`src/rtl/imem_loader.sv`:
```
// Instruction-memory loader: turns a byte stream (4-byte count header + LE words) into
// word-aligned memory writes and holds the processor in reset until the image is in.
module imem_loader #(
    parameter int DEPTH = 101,
    parameter int CNT_W = 32
) (
    input  logic        clk,
    input  logic        rst_n,
    input  logic        start,
    input  logic [7:0]  in_data,
    input  logic        in_valid,
    output logic        in_ready,
    output logic        mem_we,
    output logic [31:0] mem_addr,
    output logic [31:0] mem_wdata,
    output logic        cpu_hold,
    output logic        done,
    output logic        error
);

    typedef enum logic [2:0] {
        ST_IDLE   = 3'd0,
        ST_HEADER = 3'd1,
        ST_DATA   = 3'd2,
        ST_FLUSH  = 3'd3,
        ST_DONE   = 3'd4,
        ST_ERROR  = 3'd5
    } state_t;

    localparam logic [CNT_W-1:0] DEPTH_C = CNT_W'(DEPTH);
    localparam logic [CNT_W-1:0] ONE_C   = CNT_W'(1);
    localparam logic [CNT_W-1:0] ZERO_C  = {CNT_W{1'b0}};

    state_t           state_r;
    logic [1:0]       byte_idx_r;
    logic [CNT_W-1:0] word_idx_r;
    logic [CNT_W-1:0] count_r;
    logic [31:0]      asm_r;

    logic             accept_s;
    logic             word_end_s;
    logic [31:0]      asm_next_s;
    logic [CNT_W-1:0] hdr_count_s;
    logic [31:0]      word_addr_s;

    // Little-endian byte placement: stream byte k of a word lands in bits [8k+7:8k].
    function automatic logic [31:0] insert_byte(input logic [31:0] word,
                                                input logic [1:0]  pos,
                                                input logic [7:0]  b);
        logic [31:0] r;
        r = word;
        case (pos)
            2'd0:    r[7:0]   = b;
            2'd1:    r[15:8]  = b;
            2'd2:    r[23:16] = b;
            2'd3:    r[31:24] = b;
            default: r        = word;
        endcase
        return r;
    endfunction

    // in_ready depends on state only, so there is no path from in_valid back to in_ready.
    assign in_ready    = (state_r == ST_HEADER) || (state_r == ST_DATA);
    assign accept_s    = in_valid & in_ready;
    assign word_end_s  = accept_s && (byte_idx_r == 2'd3);
    assign asm_next_s  = insert_byte(asm_r, byte_idx_r, in_data);
    assign hdr_count_s = CNT_W'(asm_next_s);
    assign word_addr_s = 32'(word_idx_r);

    // Load sequencer with registered memory-port and status outputs.
    always_ff @(posedge clk or negedge rst_n) begin
        if (!rst_n) begin
            state_r    <= ST_IDLE;
            byte_idx_r <= 2'd0;
            word_idx_r <= ZERO_C;
            count_r    <= ZERO_C;
            asm_r      <= 32'd0;
            mem_we     <= 1'b0;
            mem_addr   <= 32'd0;
            mem_wdata  <= 32'd0;
            cpu_hold   <= 1'b0;
            done       <= 1'b0;
            error      <= 1'b0;
        end else begin
            mem_we <= 1'b0;
            if (accept_s) begin
                asm_r      <= asm_next_s;
                byte_idx_r <= byte_idx_r + 2'd1;
            end
            case (state_r)
                ST_IDLE, ST_DONE, ST_ERROR: begin
                    if (start) begin
                        state_r    <= ST_HEADER;
                        done       <= 1'b0;
                        error      <= 1'b0;
                        cpu_hold   <= 1'b1;
                        byte_idx_r <= 2'd0;
                        word_idx_r <= ZERO_C;
                        asm_r      <= 32'd0;
                    end
                end
                ST_HEADER: begin
                    if (word_end_s) begin
                        count_r <= hdr_count_s;
                        if (hdr_count_s == ZERO_C) begin
                            state_r  <= ST_DONE;
                            done     <= 1'b1;
                            cpu_hold <= 1'b0;
                        end else if (hdr_count_s > DEPTH_C) begin
                            state_r <= ST_ERROR;
                            error   <= 1'b1;
                        end else begin
                            state_r <= ST_DATA;
                        end
                    end
                end
                ST_DATA: begin
                    if (word_end_s) begin
                        mem_we     <= 1'b1;
                        mem_addr   <= word_addr_s << 2'd2;
                        mem_wdata  <= asm_next_s;
                        word_idx_r <= word_idx_r + ONE_C;
                        if (word_idx_r == count_r - ONE_C) begin
                            state_r <= ST_FLUSH;
                        end
                    end
                end
                // The final write strobe is high during this state.
                ST_FLUSH: begin
                    state_r  <= ST_DONE;
                    done     <= 1'b1;
                    cpu_hold <= 1'b0;
                end
                default: begin
                    state_r  <= ST_IDLE;
                    cpu_hold <= 1'b0;
                    done     <= 1'b0;
                    error    <= 1'b0;
                end
            endcase
        end
    end

endmodule

```
`config.mk`:
```
export PLATFORM = ihp-sg13g2
export DESIGN_NAME = imem_loader
export DESIGN_NICKNAME = d
export VERILOG_FILES = /design/src/rtl/imem_loader.sv
export SDC_FILE = /design/constraint.sdc
export NUM_CORES = 1
export LEC_CHECK = 0
export ABC_AREA = 1
export BUFFER_PORTS_ARGS = -buffer_cell sg13g2_buf_4
export CORE_ASPECT_RATIO = 1.4
export CORE_MARGIN = 25
export CORE_UTILIZATION = 59
export DETAILED_ROUTE_END_ITERATION = 8
export GPL_ROUTABILITY_DRIVEN = 0
export PLACE_DENSITY = 0.88
export REMOVE_ABC_BUFFERS = 1
export SLEW_MARGIN = 0
export SYNTH_ARGS = -nofsm -noshare
export SYNTH_HDL_FRONTEND = slang
export SYNTH_SLANG_ARGS = --single-unit
```
`constraint.sdc`:
```
create_clock -name clk -period 3.45 [get_ports clk]
set_input_delay 0.1725 -clock clk [delete_from_list [all_inputs] [get_ports clk]]
set_output_delay 0.1725 -clock clk [all_outputs]
set_load 0.1 [all_outputs]
```
`ihp-sg13g2_excerpts/config.mk`:
```
# From ihp-sg13g2/config.mk (excerpt)
# The design's config.mk overrides what is set with ?=.
export DONT_USE_CELLS += \
sg13g2_lgcp_1 \
sg13g2_sighold \
sg13g2_slgcp_1 \
sg13g2_dfrbp_2
export IO_PLACER_V ?= Metal2
export IO_PLACER_H ?= Metal3
export MIN_ROUTING_LAYER    ?= Metal2
export MAX_ROUTING_LAYER    ?= Metal5
```
`ihp-sg13g2_excerpts/tech.lef`:
```
# From ihp-sg13g2/lef/sg13g2_tech.lef (excerpt)
LAYER Metal2
  TYPE ROUTING ;
  DIRECTION VERTICAL ;
  PITCH 0.48 ;
  WIDTH 0.20 ;
END Metal2
LAYER Metal3
  TYPE ROUTING ;
  DIRECTION HORIZONTAL ;
  PITCH 0.42 ;
  WIDTH 0.20 ;
END Metal3
LAYER Metal4
  TYPE ROUTING ;
  DIRECTION VERTICAL ;
  PITCH 0.48 ;
  WIDTH 0.20 ;
END Metal4
LAYER Metal5
  TYPE ROUTING ;
  DIRECTION HORIZONTAL ;
  PITCH 0.42 ;
  WIDTH 0.20 ;
END Metal5
# From ihp-sg13g2/lef/sg13g2_stdcell.lef (excerpt)
SITE CoreSite
  CLASS CORE ;
  SIZE 0.48 BY 3.78 ;
END CoreSite
```
`ihp-sg13g2_excerpts/setRC.tcl`:
```
# From ihp-sg13g2/setRC.tcl (excerpt)
# kohm/um and pF/um, for estimates until the routed wires are extracted.
set_layer_rc -layer Metal2 -resistance 2.53519E-03 -capacitance 1.69121E-04
set_layer_rc -layer Metal3 -resistance 1.54329E-03 -capacitance 1.82832E-04
set_layer_rc -layer Metal4 -resistance 6.31424E-04 -capacitance 1.66454E-04
set_layer_rc -layer Metal5 -resistance 6.84051E-04 -capacitance 8.57431E-05
set_wire_rc -signal -resistance 2.07259E-03 -capacitance 1.73072E-04
set_wire_rc -clock -resistance 2.48603E-03 -capacitance 1.44812E-04
```
`ihp-sg13g2_excerpts/cells.lib`:
```
/* Excerpt of the cell library that the flow read, with its values unchanged. It holds, for a
   selection of cell families, the type with the most total area after synthesis of the first run.
   It also covers part of the worst setup path after synthesis of the first run. Some of that path's
   arcs have their delay table, in full. The other tables are samples, cut to their first index
   points. Other cells, attributes and tables are omitted. */
/* ihp-sg13g2/lib/sg13g2_stdcell_typ_1p20V_25C.lib */
library (sg13g2_stdcell_typ_1p20V_25C) {
  delay_model : table_lookup;
  capacitive_load_unit (1,pf);
  leakage_power_unit : "1pW";
  time_unit : "1ns";
  voltage_unit : "1V";
  nom_temperature : 25;
  nom_voltage : 1.2;
  operating_conditions (sg13g2_stdcell_typ_1p20V_25C) {
    process : 1;
    temperature : 25;
    voltage : 1.2;
  }
  power_lut_template (POWER_7x7ds1) {
    variable_1 : input_transition_time;
    variable_2 : total_output_net_capacitance;
  }
  lu_table_template (TIMING_DELAY_7x7ds1) {
    variable_1 : input_net_transition;
    variable_2 : total_output_net_capacitance;
  }
  power_lut_template (passive_POWER_7x1ds1) {
    variable_1 : input_transition_time;
  }
  cell (sg13g2_buf_4) {
    area : 14.5152;
    pin (X) {
      direction : "output";
      function : "A";
      max_capacitance : 1.2;
      timing () {
        related_pin : "A";
        timing_sense : positive_unate;
        timing_type : combinational;
        cell_fall (TIMING_DELAY_7x7ds1) {
          index_1 ("0.0186, 0.0966, 0.174, 0.3294, 0.6408, 1.263, 2.5074");
          index_2 ("0.001, 0.0936, 0.156, 0.2592, 0.432, 0.72, 1.2");
          values ( \
            "0.0624446, 0.126646, 0.162059, 0.219971, 0.3164, 0.47678, 0.744084", \
            "0.0998451, 0.165055, 0.200625, 0.258456, 0.354944, 0.515315, 0.782426", \
            "0.124525, 0.191821, 0.227359, 0.285247, 0.381483, 0.541902, 0.809068", \
            "0.159644, 0.231784, 0.267445, 0.325087, 0.421314, 0.581694, 0.848629", \
            "0.206049, 0.287523, 0.324136, 0.381138, 0.476863, 0.636349, 0.903047", \
            "0.260422, 0.356317, 0.393672, 0.451581, 0.546171, 0.704788, 0.970741", \
            "0.316414, 0.433542, 0.476436, 0.536923, 0.632485, 0.792146, 1.05667" \
          );
        }
      }
    }
    pin (A) {
      direction : "input";
      capacitance : 0.00370215;
    }
  }
  cell (sg13g2_dfrbpq_1) {
    area : 48.9888;
    cell_leakage_power : 510.516;
    pin (Q) {
      direction : "output";
      function : "IQ";
      max_capacitance : 0.3;
    }
    pin (CLK) {
      direction : "input";
      capacitance : 0.00276968;
      internal_power () {
        rise_power (passive_POWER_7x1ds1) {
          index_1 ("0.0186, 0.0966, 0.174");
          values ( \
            "0.0110468, 0.0106605, 0.0106869" \
          );
        }
      }
    }
    pin (D) {
      direction : "input";
      capacitance : 0.00141962;
    }
    pin (RESET_B) {
      direction : "input";
      capacitance : 0.00508666;
    }
    ff (IQ,IQN) {
      clear : "RESET_B'";
      clocked_on : "CLK";
      next_state : "D";
    }
  }
  cell (sg13g2_inv_1) {
    area : 5.4432;
    cell_leakage_power : 63.0032;
    pin (Y) {
      direction : "output";
      function : "!(A)";
      max_capacitance : 0.3;
    }
    pin (A) {
      direction : "input";
      capacitance : 0.00286745;
    }
  }
  cell (sg13g2_nand2_1) {
    area : 7.2576;
    cell_leakage_power : 81.2456;
    pin (Y) {
      direction : "output";
      function : "!(A*B)";
      max_capacitance : 0.3;
    }
    pin (A) {
      direction : "input";
      capacitance : 0.00288593;
    }
    pin (B) {
      direction : "input";
      capacitance : 0.00297812;
    }
  }
  cell (sg13g2_nand2_2) {
    area : 10.8864;
    pin (Y) {
      direction : "output";
      function : "!(A*B)";
      max_capacitance : 0.6;
      timing () {
        related_pin : "A";
        timing_sense : negative_unate;
        timing_type : combinational;
        cell_fall (TIMING_DELAY_7x7ds1) {
          index_1 ("0.0186, 0.0966, 0.174, 0.3294, 0.6408, 1.263, 2.5074");
          index_2 ("0.001, 0.0468, 0.078, 0.1296, 0.216, 0.36, 0.6");
          values ( \
            "0.027759, 0.128487, 0.194985, 0.3049, 0.488909, 0.795165, 1.30555", \
            "0.0486642, 0.169885, 0.237191, 0.347275, 0.531201, 0.837848, 1.34838", \
            "0.0604594, 0.205843, 0.277278, 0.388975, 0.572965, 0.879277, 1.39052", \
            "0.0763355, 0.262417, 0.345925, 0.467489, 0.655471, 0.962134, 1.4726", \
            "0.099341, 0.346731, 0.452737, 0.598365, 0.809961, 1.12933, 1.64114", \
            "0.131764, 0.467953, 0.607116, 0.796369, 1.05556, 1.42464, 1.97195", \
            "0.178595, 0.631576, 0.82412, 1.07624, 1.41814, 1.88283, 2.53313" \
          );
        }
      }
    }
    pin (A) {
      direction : "input";
      capacitance : 0.00559162;
    }
    pin (B) {
      direction : "input";
      capacitance : 0.00571313;
    }
  }
  cell (sg13g2_nor3_2) {
    area : 16.3296;
    pin (Y) {
      direction : "output";
      function : "!(A+B+C)";
      max_capacitance : 0.6;
      timing () {
        related_pin : "C";
        timing_sense : negative_unate;
        timing_type : combinational;
        cell_rise (TIMING_DELAY_7x7ds1) {
          index_1 ("0.0186, 0.0966, 0.174, 0.3294, 0.6408, 1.263, 2.5074");
          index_2 ("0.001, 0.0468, 0.078, 0.1296, 0.216, 0.36, 0.6");
          values ( \
            "0.0462979, 0.253526, 0.390759, 0.617562, 0.997037, 1.62928, 2.68308", \
            "0.0695274, 0.282839, 0.420789, 0.648393, 1.02916, 1.66096, 2.71514", \
            "0.0837911, 0.313448, 0.451341, 0.678827, 1.05892, 1.69223, 2.74592", \
            "0.103388, 0.372808, 0.514885, 0.74282, 1.1224, 1.75539, 2.80949", \
            "0.131708, 0.469908, 0.631673, 0.872589, 1.25616, 1.88833, 2.94145", \
            "0.171893, 0.606864, 0.806901, 1.08925, 1.50625, 2.1514, 3.20189", \
            "0.229713, 0.794729, 1.05377, 1.40776, 1.91268, 2.63493, 3.73142" \
          );
        }
      }
    }
    pin (A) {
      direction : "input";
      capacitance : 0.00575969;
    }
    pin (B) {
      direction : "input";
      capacitance : 0.0057518;
    }
    pin (C) {
      direction : "input";
      capacitance : 0.00557185;
    }
  }
  cell (sg13g2_o21ai_1) {
    area : 9.072;
    cell_leakage_power : 126.64;
    pin (Y) {
      direction : "output";
      function : "!((A1+A2)*B1)";
      max_capacitance : 0.3;
      internal_power () {
        related_pin : "B1";
        rise_power (POWER_7x7ds1) {
          index_1 ("0.0186, 0.0966");
          index_2 ("0.001, 0.0234");
          values ( \
            "0.00172614, 0.00224959", \
            "0.00156982, 0.00200902" \
          );
        }
      }
    }
    pin (A1) {
      direction : "input";
      capacitance : 0.00337155;
    }
    pin (A2) {
      direction : "input";
      capacitance : 0.0033406;
    }
    pin (B1) {
      direction : "input";
      capacitance : 0.00320963;
    }
  }
}
```
Cells and area after synthesis of the first run, for the excerpt's cell types:

Instances and area
* dfrbpq_1: number 167, area 8181.1 um^2
* o21ai_1: number 129, area 1170.3 um^2
* nand2_1: number 160, area 1161.2 um^2
* inv_1: number 125, area 680.4 um^2
* nand2_2: number 15, area 163.3 um^2
* nor3_2: number 9, area 147.0 um^2
* buf_4: number 4, area 58.1 um^2
* types not in the excerpt (20): number 388, area 3690.5 um^2
* all cells: number 997, area 15251.8 um^2

Slew, load and delay along the worst setup path after synthesis of the first run:

No wires, ideal clock.

* kind: reg-to-reg
* launch clock arrival: 0.0000 ns

Arcs
* dfrbpq_1: timing arc CLK -> Q, edge in and out rise -> rise, input slew 0.0000 ns, load 0.0208 pF, cell delay 0.2048 ns, output arrival 0.2048 ns
* inv_2: timing arc A -> Y, edge in and out rise -> fall, input slew 0.0930 ns, load 0.0112 pF, cell delay 0.0516 ns, output arrival 0.2563 ns
* nor3_2: timing arc C -> Y, edge in and out fall -> rise, input slew 0.0358 ns, load 0.0204 pF, cell delay 0.1399 ns, output arrival 0.3962 ns
* nor2_2: timing arc B -> Y, edge in and out rise -> fall, input slew 0.1630 ns, load 0.0111 pF, cell delay 0.0750 ns, output arrival 0.4713 ns
* nor3_2: timing arc C -> Y, edge in and out fall -> rise, input slew 0.0525 ns, load 0.0145 pF, cell delay 0.1183 ns, output arrival 0.5895 ns
* nand2_2: timing arc A -> Y, edge in and out rise -> fall, input slew 0.1371 ns, load 0.0036 pF, cell delay 0.0623 ns, output arrival 0.6518 ns
* buf_4: timing arc A -> X, edge in and out fall -> fall, input slew 0.0440 ns, load 0.0189 pF, cell delay 0.0871 ns, output arrival 0.7389 ns
* nand2_2: timing arc A -> Y, edge in and out fall -> rise, input slew 0.0302 ns, load 0.0087 pF, cell delay 0.0350 ns, output arrival 0.7739 ns
* buf_8: timing arc A -> X, edge in and out rise -> rise, input slew 0.0430 ns, load 0.0352 pF, cell delay 0.0811 ns, output arrival 0.8550 ns
* nand2_2: timing arc A -> Y, edge in and out rise -> fall, input slew 0.0319 ns, load 0.0083 pF, cell delay 0.0479 ns, output arrival 0.9029 ns
* nor2_2: timing arc B -> Y, edge in and out fall -> rise, input slew 0.0513 ns, load 0.0117 pF, cell delay 0.0749 ns, output arrival 0.9778 ns
* nand2_2: timing arc A -> Y, edge in and out rise -> fall, input slew 0.0706 ns, load 0.0083 pF, cell delay 0.0598 ns, output arrival 1.0376 ns
* [11 not listed]
* nand2_2: timing arc A -> Y, edge in and out rise -> fall, input slew 0.0697 ns, load 0.0083 pF, cell delay 0.0596 ns, output arrival 1.8334 ns
* nor2_2: timing arc B -> Y, edge in and out fall -> rise, input slew 0.0458 ns, load 0.0117 pF, cell delay 0.0730 ns, output arrival 1.9064 ns
* nand2_2: timing arc A -> Y, edge in and out rise -> fall, input slew 0.0697 ns, load 0.0083 pF, cell delay 0.0596 ns, output arrival 1.9660 ns
* nor2_2: timing arc B -> Y, edge in and out fall -> rise, input slew 0.0458 ns, load 0.0117 pF, cell delay 0.0730 ns, output arrival 2.0390 ns
* nand2_2: timing arc A -> Y, edge in and out rise -> fall, input slew 0.0697 ns, load 0.0083 pF, cell delay 0.0596 ns, output arrival 2.0986 ns
* nor2_2: timing arc B -> Y, edge in and out fall -> rise, input slew 0.0458 ns, load 0.0117 pF, cell delay 0.0730 ns, output arrival 2.1716 ns
* nand2_2: timing arc A -> Y, edge in and out rise -> fall, input slew 0.0697 ns, load 0.0083 pF, cell delay 0.0596 ns, output arrival 2.2312 ns
* nor2_2: timing arc B -> Y, edge in and out fall -> rise, input slew 0.0458 ns, load 0.0117 pF, cell delay 0.0730 ns, output arrival 2.3042 ns
* nand2_2: timing arc A -> Y, edge in and out rise -> fall, input slew 0.0697 ns, load 0.0111 pF, cell delay 0.0665 ns, output arrival 2.3708 ns
* nor3_2: timing arc C -> Y, edge in and out fall -> rise, input slew 0.0533 ns, load 0.0081 pF, cell delay 0.0893 ns, output arrival 2.4600 ns
* xnor2_1: timing arc B -> Y, edge in and out rise -> rise, input slew 0.0916 ns, load 0.0030 pF, cell delay 0.1043 ns, output arrival 2.5644 ns
* nor2_1: timing arc B -> Y, edge in and out rise -> fall, input slew 0.0668 ns, load 0.0014 pF, cell delay 0.0364 ns, output arrival 2.6007 ns

* arrival: 2.6007 ns
* data required time: 3.3263 ns
* path slack: 0.7256 ns

==> results.py, run 1 <==
metrics = {
    "global_route": {
        "grt_pass1_vias": 7030,
        "antenna_found_initial": 0,
        "track_usage": 0.0895,
        "grt_max_degree": 17,
        "gr-total-overflow": 0,
        "grt_pass1_wl_mm": 46.6,
    },
    "timing": {
        "clock_skew_ns": 0.00901,
        "slew_headroom": 0.852,
        "final-setup-viol-count": 0,
        "worstMarginPinSlew_ns": 0.372,
        "drv_fanout": 1,
        "max_freq_ghz": 0.311,
        "tns_ns": 0,
        "hold_viol": 0,
        "period_share": 0.932,
        "maxSlewViolCount": 0,
        "worst_slack_ns": 0.233,
        "layout_min_cycle_time_ns": 3.22,
    },
    "critical_path": {
        "crit_family": "simple AND/OR/NAND/NOR gates",
        "worstPathCellList": "nor2_2 -> nand4_1 -> nor3_2 -> nand4_1 -> nor3_2 -> nand4_1 -> nor3_2 -> nand4_1 -> nor3_2 -> nand4_1 -> nor3_2 -> nand3_1 -> nor2_1 -> nor2_1 -> nand2_1 -> nand2_1 -> nor2_1 -> nand3_1 -> nand2_2 -> nand2_1 -> nand2_1",
        "cpPeakStageDelay_ns": 0.27,
        "cp-startpoint": "count_r[0]$_DFFE_PN0P_",
        "cp-end-kind": "flip-flop",
        "reg2reg_from": "count_r[0]$_DFFE_PN0P_",
        "startpoint_type": "flip-flop",
        "cp.required_ns": 3.70,
        "crit_arrival_ns": 3.47,
        "crit_buf_inv": 0,
        "crit_path_top_delay_cell": "nand4_1",
        "reg2reg_setup_slack_ns": 0.23,
        "cp_max_fo": 4,
        "worst-setup-path-type": "reg2reg",
    },
    "place": {
        "dp_slack_ns": 0.272,
        "dpl.hpwl_mm": 21.8,
        "io_buffers": 78,
        "placed_cells": 1101,
    },
    "detailed_routing": {
        "first_pass_iters": 5,
        "drc": 0,
        "wl_per_cell_um": 25.5,
        "drt-total-wl_mm": 29.6,
        "drt_iter0_markers": 459,
        "via_per_inst": 6.33,
        "ant_nets": 0,
        "dr_total_vias": 7351,
    },
    "power_and_ir_drop": {
        "clock_power_share": 0.317,
        "p_sw_frac": 0.247,
        "net-switching-power_uw": 1570,
        "max-vdd-ir-drop_mv": 6.43,
        "p_comb_frac": 0.186,
        "seqPwrFrac": 0.497,
        "power_uw": 6350,
        "leakagePower_uw": 0.571,
        "p_int_uw": 4780,
        "p_per_area_nw_per_um2": 351,
    },
    "final_layout": {
        "fillers": 1084,
        "mostFrequentLayoutCells": "dfrbpq_1 (167), nand2_1 (160), inv_1 (132)",
        "area_growth_pct": 18.7,
        "final_common_cell": "dfrbpq_1",
        "antennaDiodeCount": 0,
        "multi_input_area_um2": 5910,
        "nets": 1169,
        "register_area_um2": 8180,
        "final_cells": 1162,
        "final_layout_size_suffix_gt1_frac": 0.142,
        "fin_util": 0.722,
    },
    "die": {
        "fp-row-count": 49,
        "dieWidth_um": 186,
        "die_y_um": 240,
        "dieArea_um2": 44700,
        "start_util": 0.608,
        "core_area_um2": 25100,
        "taps": 0,
        "num_io_pins": 81,
    },
    "clock_network": {
        "clock_path_buffers": 3,
        "clk_pin_slew_ns": 0.03,
        "ctsRootBufferMaster": "buf_8",
        "cts_buffers": 49,
        "clock-sinks": 167,
        "cts_tree": "built",
        "htree_levels": 5,
        "clock_latency_ns": 0.37,
    },
    "synth": {
        "ys_seq_area_frac": 0.536,
        "syn_avg_cell_area_um2": 15.3,
        "ys.warnings.count": 1,
        "synth_area_um2": 15300,
        "ys_types": 27,
        "syn_inst": 997,
        "synth_seq_cells": 167,
    },
    "worst_hold_path": {
        "min_path_type": "in2reg",
        "worstHoldStart": "in_valid",
    },
    "status": {
        "outcome": "complete, but fails checks",
        "violations": "max-fanout violations",
    },
    "flow_run": {
        "maxCapViolCount": 0,
    },
}
## worst min-delay path, stage by stage
cell and delay (ns):
buf_4 0.06, inv_1 0.05, nor2_1 0.08, a21oi_1 0.07
## area by class of cell
cell class / instances / area share
multi-input cells: 645 / 0.326
clock inverters: 7 / 0.00210
flip-flops and latches: 167 / 0.452
inverters: 126 / 0.0380
clock buffers: 49 / 0.0830
tie cells: 2 / 0.000801
repair buffers: 166 / 0.0983
## kinds of logic after synthesis
kind of cell           synth area share
buffers and inverters            0.0759
other                          0.000476
AND/OR/NAND/NOR                   0.226
flip-flops                        0.536
multiplexers                     0.0274
XOR/XNOR                        0.00952
AO/OA/AOI/OAI                     0.125
## Yosys cell counts
cell / count / area, um2
a21o_1: 8 / 102
a21oi_1: 68 / 617
a22oi_1: 1 / 10.8
and3_1: 6 / 76.2
and4_1: 1 / 14.5
buf_1: 51 / 370
buf_2: 2 / 18.1
buf_4: 4 / 58.1
buf_8: 1 / 23.6
dfrbpq_1: 167 / 8180
inv_1: 125 / 680
inv_2: 1 / 7.26
mux2_1: 23 / 417
nand2_1: 160 / 1160
nand2_2: 15 / 163
nand2b_1: 14 / 127
nand3_1: 50 / 454
nand4_1: 12 / 131
nor2_1: 68 / 494
nor2_2: 13 / 142
nor2b_1: 8 / 72.6
nor3_1: 45 / 408
nor3_2: 9 / 147
nor4_1: 5 / 54.4
o21ai_1: 129 / 1170
tielo: 1 / 7.26
xnor2_1: 10 / 145
## routing by layer
| layer | track usage | wire length [um] |
|---|---|---|
| Metal2 | 0.242 | 16000 |
| Metal3 | 0.124 | 11700 |
| Metal4 | 0.00376 | 1890 |
| Metal5 | 0 | 13 |
## path summary, 6_finish.rpt
| check | end | depth (start not counted) |
|---|---|---|
| max | state_r[1]$_DFFE_PN0P_ | 21 |
| min | asm_r[1]$_DFF_PN0_ | 4 |
| max reg2reg | state_r[1]$_DFFE_PN0P_ | 21 |
| min reg2reg | asm_r[21]$_DFF_PN0_ | 2 |
| max in group asynchronous | mem_addr[24]$_DFFE_PN0P_ | 6 |
| min in group asynchronous | mem_addr[3]$_DFFE_PN0P_ | 2 |
## sequential cells by signal, summed over array words and instances (netlist names)
signal       flops
mem_wdata       32
cpu_hold         1
asm_r           32
word_addr_s     32
mem_addr        30
done             1
count_r         32
byte_idx_r       2
mem_we           1
state_r          3
error            1
## repair_timing
item                       CTS  global route
hold endpoints to repair     2             0
setup endpoints to repair    0             3
setup buffers                0             4
hold buffers                 1             0
gates resized for setup      0             0
## power by group through the flow
stage / clock (uW) / combinational (uW) / sequential, uW
floorplan: 0 / 751 / 3180
global placement: 0 / 1090 / 3160
detailed placement: 0 / 1130 / 3170
CTS: 2020 / 1160 / 3150
global route: 2110 / 1300 / 3180
finish: 2010 / 1180 / 3160
## metrics by stage
step	hold slack, ns	area, um2
2_1_floorplan	0.268	14800
5_1_grt	0.130	18100
3_5_place_dp	0.278	16500
6_report	0.128	18100
4_1_cts	0.112	18100
3_3_place_gp	0.275	16500
No activity file was read; power rests on OpenSTA's default activity.
==> inputs of run 2 (changes only) <==
--- a/config.mk
+++ b/config.mk
@@ -9,10 +9,10 @@
 export BUFFER_PORTS_ARGS = -buffer_cell sg13g2_buf_4
 export CORE_ASPECT_RATIO = 1.4
 export CORE_MARGIN = 25
-export CORE_UTILIZATION = 59
+export CORE_UTILIZATION = 64
 export DETAILED_ROUTE_END_ITERATION = 8
 export GPL_ROUTABILITY_DRIVEN = 0
-export PLACE_DENSITY = 0.88
+export PLACE_DENSITY = 0.94
 export REMOVE_ABC_BUFFERS = 1
 export SLEW_MARGIN = 0
 export SYNTH_ARGS = -nofsm -noshare
==> constraint.sdc (replaced) <==
create_clock -name clk -period 3.7 [get_ports clk]
set_input_delay 0.185 -clock clk [delete_from_list [all_inputs] [get_ports clk]]
set_output_delay 0.185 -clock clk [all_outputs]
set_load 0.1 [all_outputs]
==> run 2 against run 1 <==
Net effect:
- the flow still finishes with violations (max-fanout violations)
- cell count decreased by 0.26%
- clock power is 6% lower
- clock-buffer cell count is the same
- non-clock buffer count is 3 lower
- design area decreased by 0.16%
- power down 5.7%
- largest cell class unchanged
==> results.py, run 2 (synthesis results as in run 1) <==
metrics = {
    "critical_path": {
        "crit_family": "simple AND/OR/NAND/NOR gates",
        "cp-end-kind": "flip-flop",
        "cp.required_ns": 3.96,
        "worstPathCellList": "nor2_2 -> nand4_1 -> nor3_2 -> nand4_1 -> nor3_2 -> nand4_1 -> nor3_2 -> nand4_1 -> buf_2 -> nor3_2 -> nand4_1 -> nor3_2 -> nand2_1 -> nand2_1 -> nor2_1 -> nor3_1 -> nand2_1 -> nor2b_1 -> nand3_1 -> nand2_2 -> nand2_1 -> nand2_1",
        "cp_max_fo": 4,
        "crit_buf_inv": 1,
        "cpPeakStageDelay_ns": 0.29,
        "worst-setup-path-type": "reg2reg",
        "crit_arrival_ns": 3.76,
        "startpoint_type": "flip-flop",
        "crit_path_top_delay_cell": "nand4_1",
    },
    "final_layout": {
        "mostFrequentLayoutCells": "dfrbpq_1 (167), nand2_1 (160), inv_1 (132)",
        "area_growth_pct": 18.6,
        "nets": 1166,
        "fin_area_um2": 18100,
        "final_common_cell": "dfrbpq_1",
        "final_layout_size_suffix_gt1_frac": 0.143,
        "antennaDiodeCount": 0,
    },
    "global_route": {
        "grt_max_degree": 17,
        "grt_pass1_wl_mm": 50.1,
        "track_usage": 0.102,
        "grt_pass1_vias": 7411,
        "gr-total-overflow": 0,
        "antenna_found_initial": 0,
    },
    "clock_network": {
        "htree_levels": 5,
        "clock_path_buffers": 3,
        "cts_buffers": 49,
        "cts_hold_buf": 0,
        "clk_pin_slew_ns": 0.03,
        "ctsResizeCount": 0,
        "cts_tree": "built",
        "postCtsSetupRepairBufs": 0,
        "clock-sinks": 167,
        "ctsRootBufferMaster": "buf_8",
        "clock_latency_ns": 0.38,
    },
    "timing": {
        "period_share": 0.947,
        "drv_fanout": 1,
        "hold_viol": 0,
        "tns_ns": 0,
        "clock_skew_ns": 0.0181,
        "final-setup-viol-count": 0,
        "slew_headroom": 0.825,
        "max_freq_ghz": 0.286,
        "maxSlewViolCount": 0,
        "layout_min_cycle_time_ns": 3.50,
        "worstMarginPinSlew_ns": 0.439,
        "finalHoldWorstSlack_ns": 0.171,
    },
    "detailed_routing": {
        "ant_nets": 0,
        "drt_iter0_markers": 731,
        "via_per_inst": 6.86,
        "first_pass_iters": 5,
        "dr_total_vias": 7951,
        "drt-total-wl_mm": 32.5,
        "drc": 0,
        "wl_per_cell_um": 28.1,
    },
    "die": {
        "taps": 0,
        "num_io_pins": 81,
        "fp-row-count": 47,
        "core_area_um2": 23000,
        "start_util": 0.662,
        "dieArea_um2": 42000,
        "dieWidth_um": 180,
        "die_y_um": 233,
    },
    "status": {
        "outcome": "complete, but fails checks",
        "violations": "max-fanout violations",
    },
    "power_and_ir_drop": {
        "leakagePower_uw": 0.466,
        "p_per_area_nw_per_um2": 331,
        "max-vdd-ir-drop_mv": 3.23,
    },
    "worst_hold_path": {
        "min_path_type": "in2reg",
    },
    "flow_run": {
        "maxCapViolCount": 0,
    },
    "place": {
        "dpl.hpwl_mm": 21.8,
        "io_buffers": 78,
        "place_area_um2": 16500,
    },
}
## run 2: through the flow
step                power (uW)  utilization  setup WS (ns)  cells
finish                    5990        0.785          0.198   1159
detailed placement        4020        0.716          0.309   1097
CTS                       5950        0.783          0.137   1153
floorplan                 3670            -        -0.0847    940
global route              6190        0.785        -0.0197   1159
global placement          3960        0.716          0.522   1097
## run 2: final timing paths
| kind | from | end | slack, ns | depth (start not counted) |
|---|---|---|---|---|
| worst max-delay path | count_r[0]$_DFFE_PN0P_ | state_r[2]$_DFFE_PN0P_ | 0.20 | 22 |
| worst min-delay path | in_data[5] | mem_wdata[5]$_DFFE_PN0P_ | 0.17 | 3 |
| worst max register to register | count_r[0]$_DFFE_PN0P_ | state_r[2]$_DFFE_PN0P_ | 0.20 | 22 |
| worst min register to register | mem_addr[13]$_DFFE_PN0P_ | mem_addr[13]$_DFFE_PN0P_ | 0.29 | 2 |
| max in group asynchronous | rst_n | word_addr_s[19]$_DFFE_PN0P_ | 2.70 | 5 |
| min in group asynchronous | rst_n | asm_r[3]$_DFF_PN0_ | 0.19 | 2 |
## run 2: report_power, final
part / total [uW] / switching, uW / internal, uW
Clock: 1880 / 596 / 1290
Sequential: 2950 / 125 / 2830
Combinational: 1150 / 807 / 344
Total: 5990 / 1530 / 4460
## run 2: final cells by class
cell class / instances / area (um2)
inverter: 126 / 688
clock inverter: 7 / 38.1
tie: 2 / 14.5
fill: 820 / 4940
timing repair buffer: 163 / 1750
multi-input combinational: 645 / 5910
sequential: 167 / 8180
clock buffer: 49 / 1500
## run 2: metal layers
layer   up-vias  wire length [um]  track usage  share of wire
Metal5        -                38            0         0.0012
Metal2     3649             16100        0.276           0.49
Metal3      573             12800        0.136           0.39
Metal1     3722                 -            -              -
Metal4        7              3630       0.0123           0.11
## run 2: worst min-delay path, cell delays in order
cell and delay, ns:
buf_4 0.06, a21oi_1 0.16, o21ai_1 0.09
==> inputs of run 3 (changes only) <==
--- a/config.mk
+++ b/config.mk
@@ -9,10 +9,11 @@
 export BUFFER_PORTS_ARGS = -buffer_cell sg13g2_buf_4
 export CORE_ASPECT_RATIO = 1.4
 export CORE_MARGIN = 25
-export CORE_UTILIZATION = 64
+export CORE_UTILIZATION = 59
 export DETAILED_ROUTE_END_ITERATION = 8
 export GPL_ROUTABILITY_DRIVEN = 0
-export PLACE_DENSITY = 0.94
+export MAX_ROUTING_LAYER = Metal4
+export PLACE_DENSITY = 0.88
 export REMOVE_ABC_BUFFERS = 1
 export SLEW_MARGIN = 0
 export SYNTH_ARGS = -nofsm -noshare
==> constraint.sdc (replaced) <==
create_clock -name clk -period 3.51 [get_ports clk]
set_input_delay 0.1755 -clock clk [delete_from_list [all_inputs] [get_ports clk]]
set_output_delay 0.1755 -clock clk [all_outputs]
set_load 0.1 [all_outputs]
==> run 3 against run 2 <==
Net effect:
- largest power group unchanged
- the flow still finishes with violations (max-fanout violations)
- clock power increased by 5%
- power grew 4.1%
- sequential power grew 5%
==> results.py, run 3 (synthesis results as in run 1) <==
metrics = {
    "final_layout": {
        "final_common_cell": "dfrbpq_1",
        "antennaDiodeCount": 0,
        "final_layout_size_suffix_gt1_frac": 0.142,
        "area_growth_pct": 18.6,
        "nets": 1167,
        "mostFrequentLayoutCells": "dfrbpq_1 (167), nand2_1 (160), inv_1 (132)",
        "fin_area_um2": 18100,
    },
    "clock_network": {
        "clock-sinks": 167,
        "htree_levels": 5,
        "cts_tree": "built",
        "cts_hold_buf": 0,
        "clk_pin_slew_ns": 0.03,
        "cts_buffers": 49,
        "clock_latency_ns": 0.37,
        "ctsResizeCount": 0,
        "clock_path_buffers": 3,
        "ctsRootBufferMaster": "buf_8",
    },
    "power_and_ir_drop": {
        "leakagePower_uw": 0.570,
        "max-vdd-ir-drop_mv": 4.79,
        "p_per_area_nw_per_um2": 345,
    },
    "critical_path": {
        "cp.required_ns": 3.76,
        "crit_arrival_ns": 3.49,
        "reg2reg_setup_slack_ns": 0.27,
        "startpoint_type": "flip-flop",
        "cp-end-kind": "flip-flop",
        "reg2reg_to": "state_r[2]$_DFFE_PN0P_",
        "rr_worst_depth": 20,
        "worst-setup-path-type": "reg2reg",
        "reg2reg_from": "count_r[0]$_DFFE_PN0P_",
        "cp_max_fo": 4,
    },
    "detailed_routing": {
        "metal2Wirelength_mm": 16.4,
        "first_pass_iters": 5,
        "wl_metal4_mm": 1.32,
        "drt_iter0_markers": 466,
        "drt-total-wl_mm": 29.3,
        "wl_metal3_mm": 11.6,
        "wl_per_cell_um": 25.3,
        "ant_nets": 0,
        "via_per_inst": 6.28,
        "drc": 0,
        "dr_total_vias": 7282,
    },
    "flow_run": {
        "maxCapViolCount": 0,
    },
    "global_route": {
        "grt_pass1_vias": 7143,
        "gr-total-overflow": 0,
        "antenna_found_initial": 0,
        "grt_max_degree": 17,
        "grt_pass1_wl_mm": 46.7,
        "track_usage": 0.123,
    },
    "die": {
        "die_y_um": 240,
        "fp-row-count": 49,
        "dieWidth_um": 186,
        "dieArea_um2": 44700,
        "taps": 0,
        "num_io_pins": 81,
        "start_util": 0.608,
        "core_area_um2": 25100,
    },
    "timing": {
        "tns_ns": 0,
        "maxSlewViolCount": 0,
        "max_freq_ghz": 0.309,
        "clock_skew_ns": 0.00575,
        "final-setup-viol-count": 0,
        "slew_headroom": 0.854,
        "drv_fanout": 1,
        "hold_viol": 0,
        "layout_min_cycle_time_ns": 3.24,
        "worstMarginPinSlew_ns": 0.367,
        "period_share": 0.923,
    },
    "place": {
        "place_area_um2": 16500,
        "io_buffers": 78,
        "dpl.hpwl_mm": 21.7,
    },
    "status": {
        "violations": "max-fanout violations",
        "outcome": "complete, but fails checks",
    },
    "worst_hold_path": {
        "min_path_type": "in2async",
    },
}
## run 3: report_power, final
part           switching, uW  internal [uW]
Clock                    620           1360
Sequential               121           2980
Combinational            794            362
Total                   1540           4700
## run 3: final cells by class
| cell class | instances | area (um2) |
|---|---|---|
| flip-flops and latches | 167 | 8180 |
| fillers | 1096 | 6980 |
| multi-input cells | 645 | 5910 |
| repair buffers | 164 | 1760 |
| clock buffers | 49 | 1500 |
| inverters | 126 | 688 |
| clock inverters | 7 | 38.1 |
| tie cells | 2 | 14.5 |
## run 3: what timing repair did
action	CTS	global route
setup endpoints to repair	0	3
setup buffers	0	5
hold endpoints to repair	0	0
## run 3: stage by stage
stage	hold slack, ns	setup slack [ns]	utilization	cells	power (uW)
2_1_floorplan	0.268	-0.275	-	940	3870
3_3_place_gp	0.275	0.442	0.658	1099	4180
3_5_place_dp	0.278	0.229	0.658	1099	4230
4_1_cts	0.0132	0.150	0.720	1155	6220
5_1_grt	0.00676	-0.00172	0.721	1160	6460
6_report	0.0288	0.270	0.721	1160	6240
## run 3: layer usage
layer,track usage,part of all wire
Metal5,-,0
Metal4,0.00307,0.045
Metal2,0.239,0.56
Metal3,0.125,0.40
## run 3: worst max path at each step
stage / start / to / slack, ns / depth (start not counted)
after detailed placement: count_r[0]$_DFFE_PN0P_ / state_r[2]$_DFFE_PN0P_ / 0.23 / 20
after global routing: count_r[0]$_DFFE_PN0P_ / state_r[2]$_DFFE_PN0P_ / -0.002 / 20
after CTS: count_r[0]$_DFFE_PN0P_ / state_r[2]$_DFFE_PN0P_ / 0.15 / 20
after floorplan: byte_idx_r[0]$_DFF_PN0_ / word_addr_s[27]$_DFFE_PN0P_ / -0.27 / 30
final: count_r[0]$_DFFE_PN0P_ / state_r[2]$_DFFE_PN0P_ / 0.27 / 20
after global placement: count_r[0]$_DFFE_PN0P_ / state_r[0]$_DFFE_PN0P_ / 0.44 / 21
## run 3: worst max-delay path, cell delays in order, from the launching register on
cell      delay (ns)
dfrbpq_1        0.20
nor2_2          0.11
nand4_1         0.22
nor3_2          0.14
nand4_1         0.22
nor3_2          0.14
nand4_1         0.24
nor3_2          0.16
nand4_1         0.19
nor3_2          0.14
nand4_1         0.24
nor3_2          0.17
nand4_1         0.23
nand2_1         0.11
nand2_1         0.07
nand2_1         0.04
nor2b_1         0.11
nand3_1         0.19
nand2_2         0.08
nand2_1         0.07
nand2_1         0.04
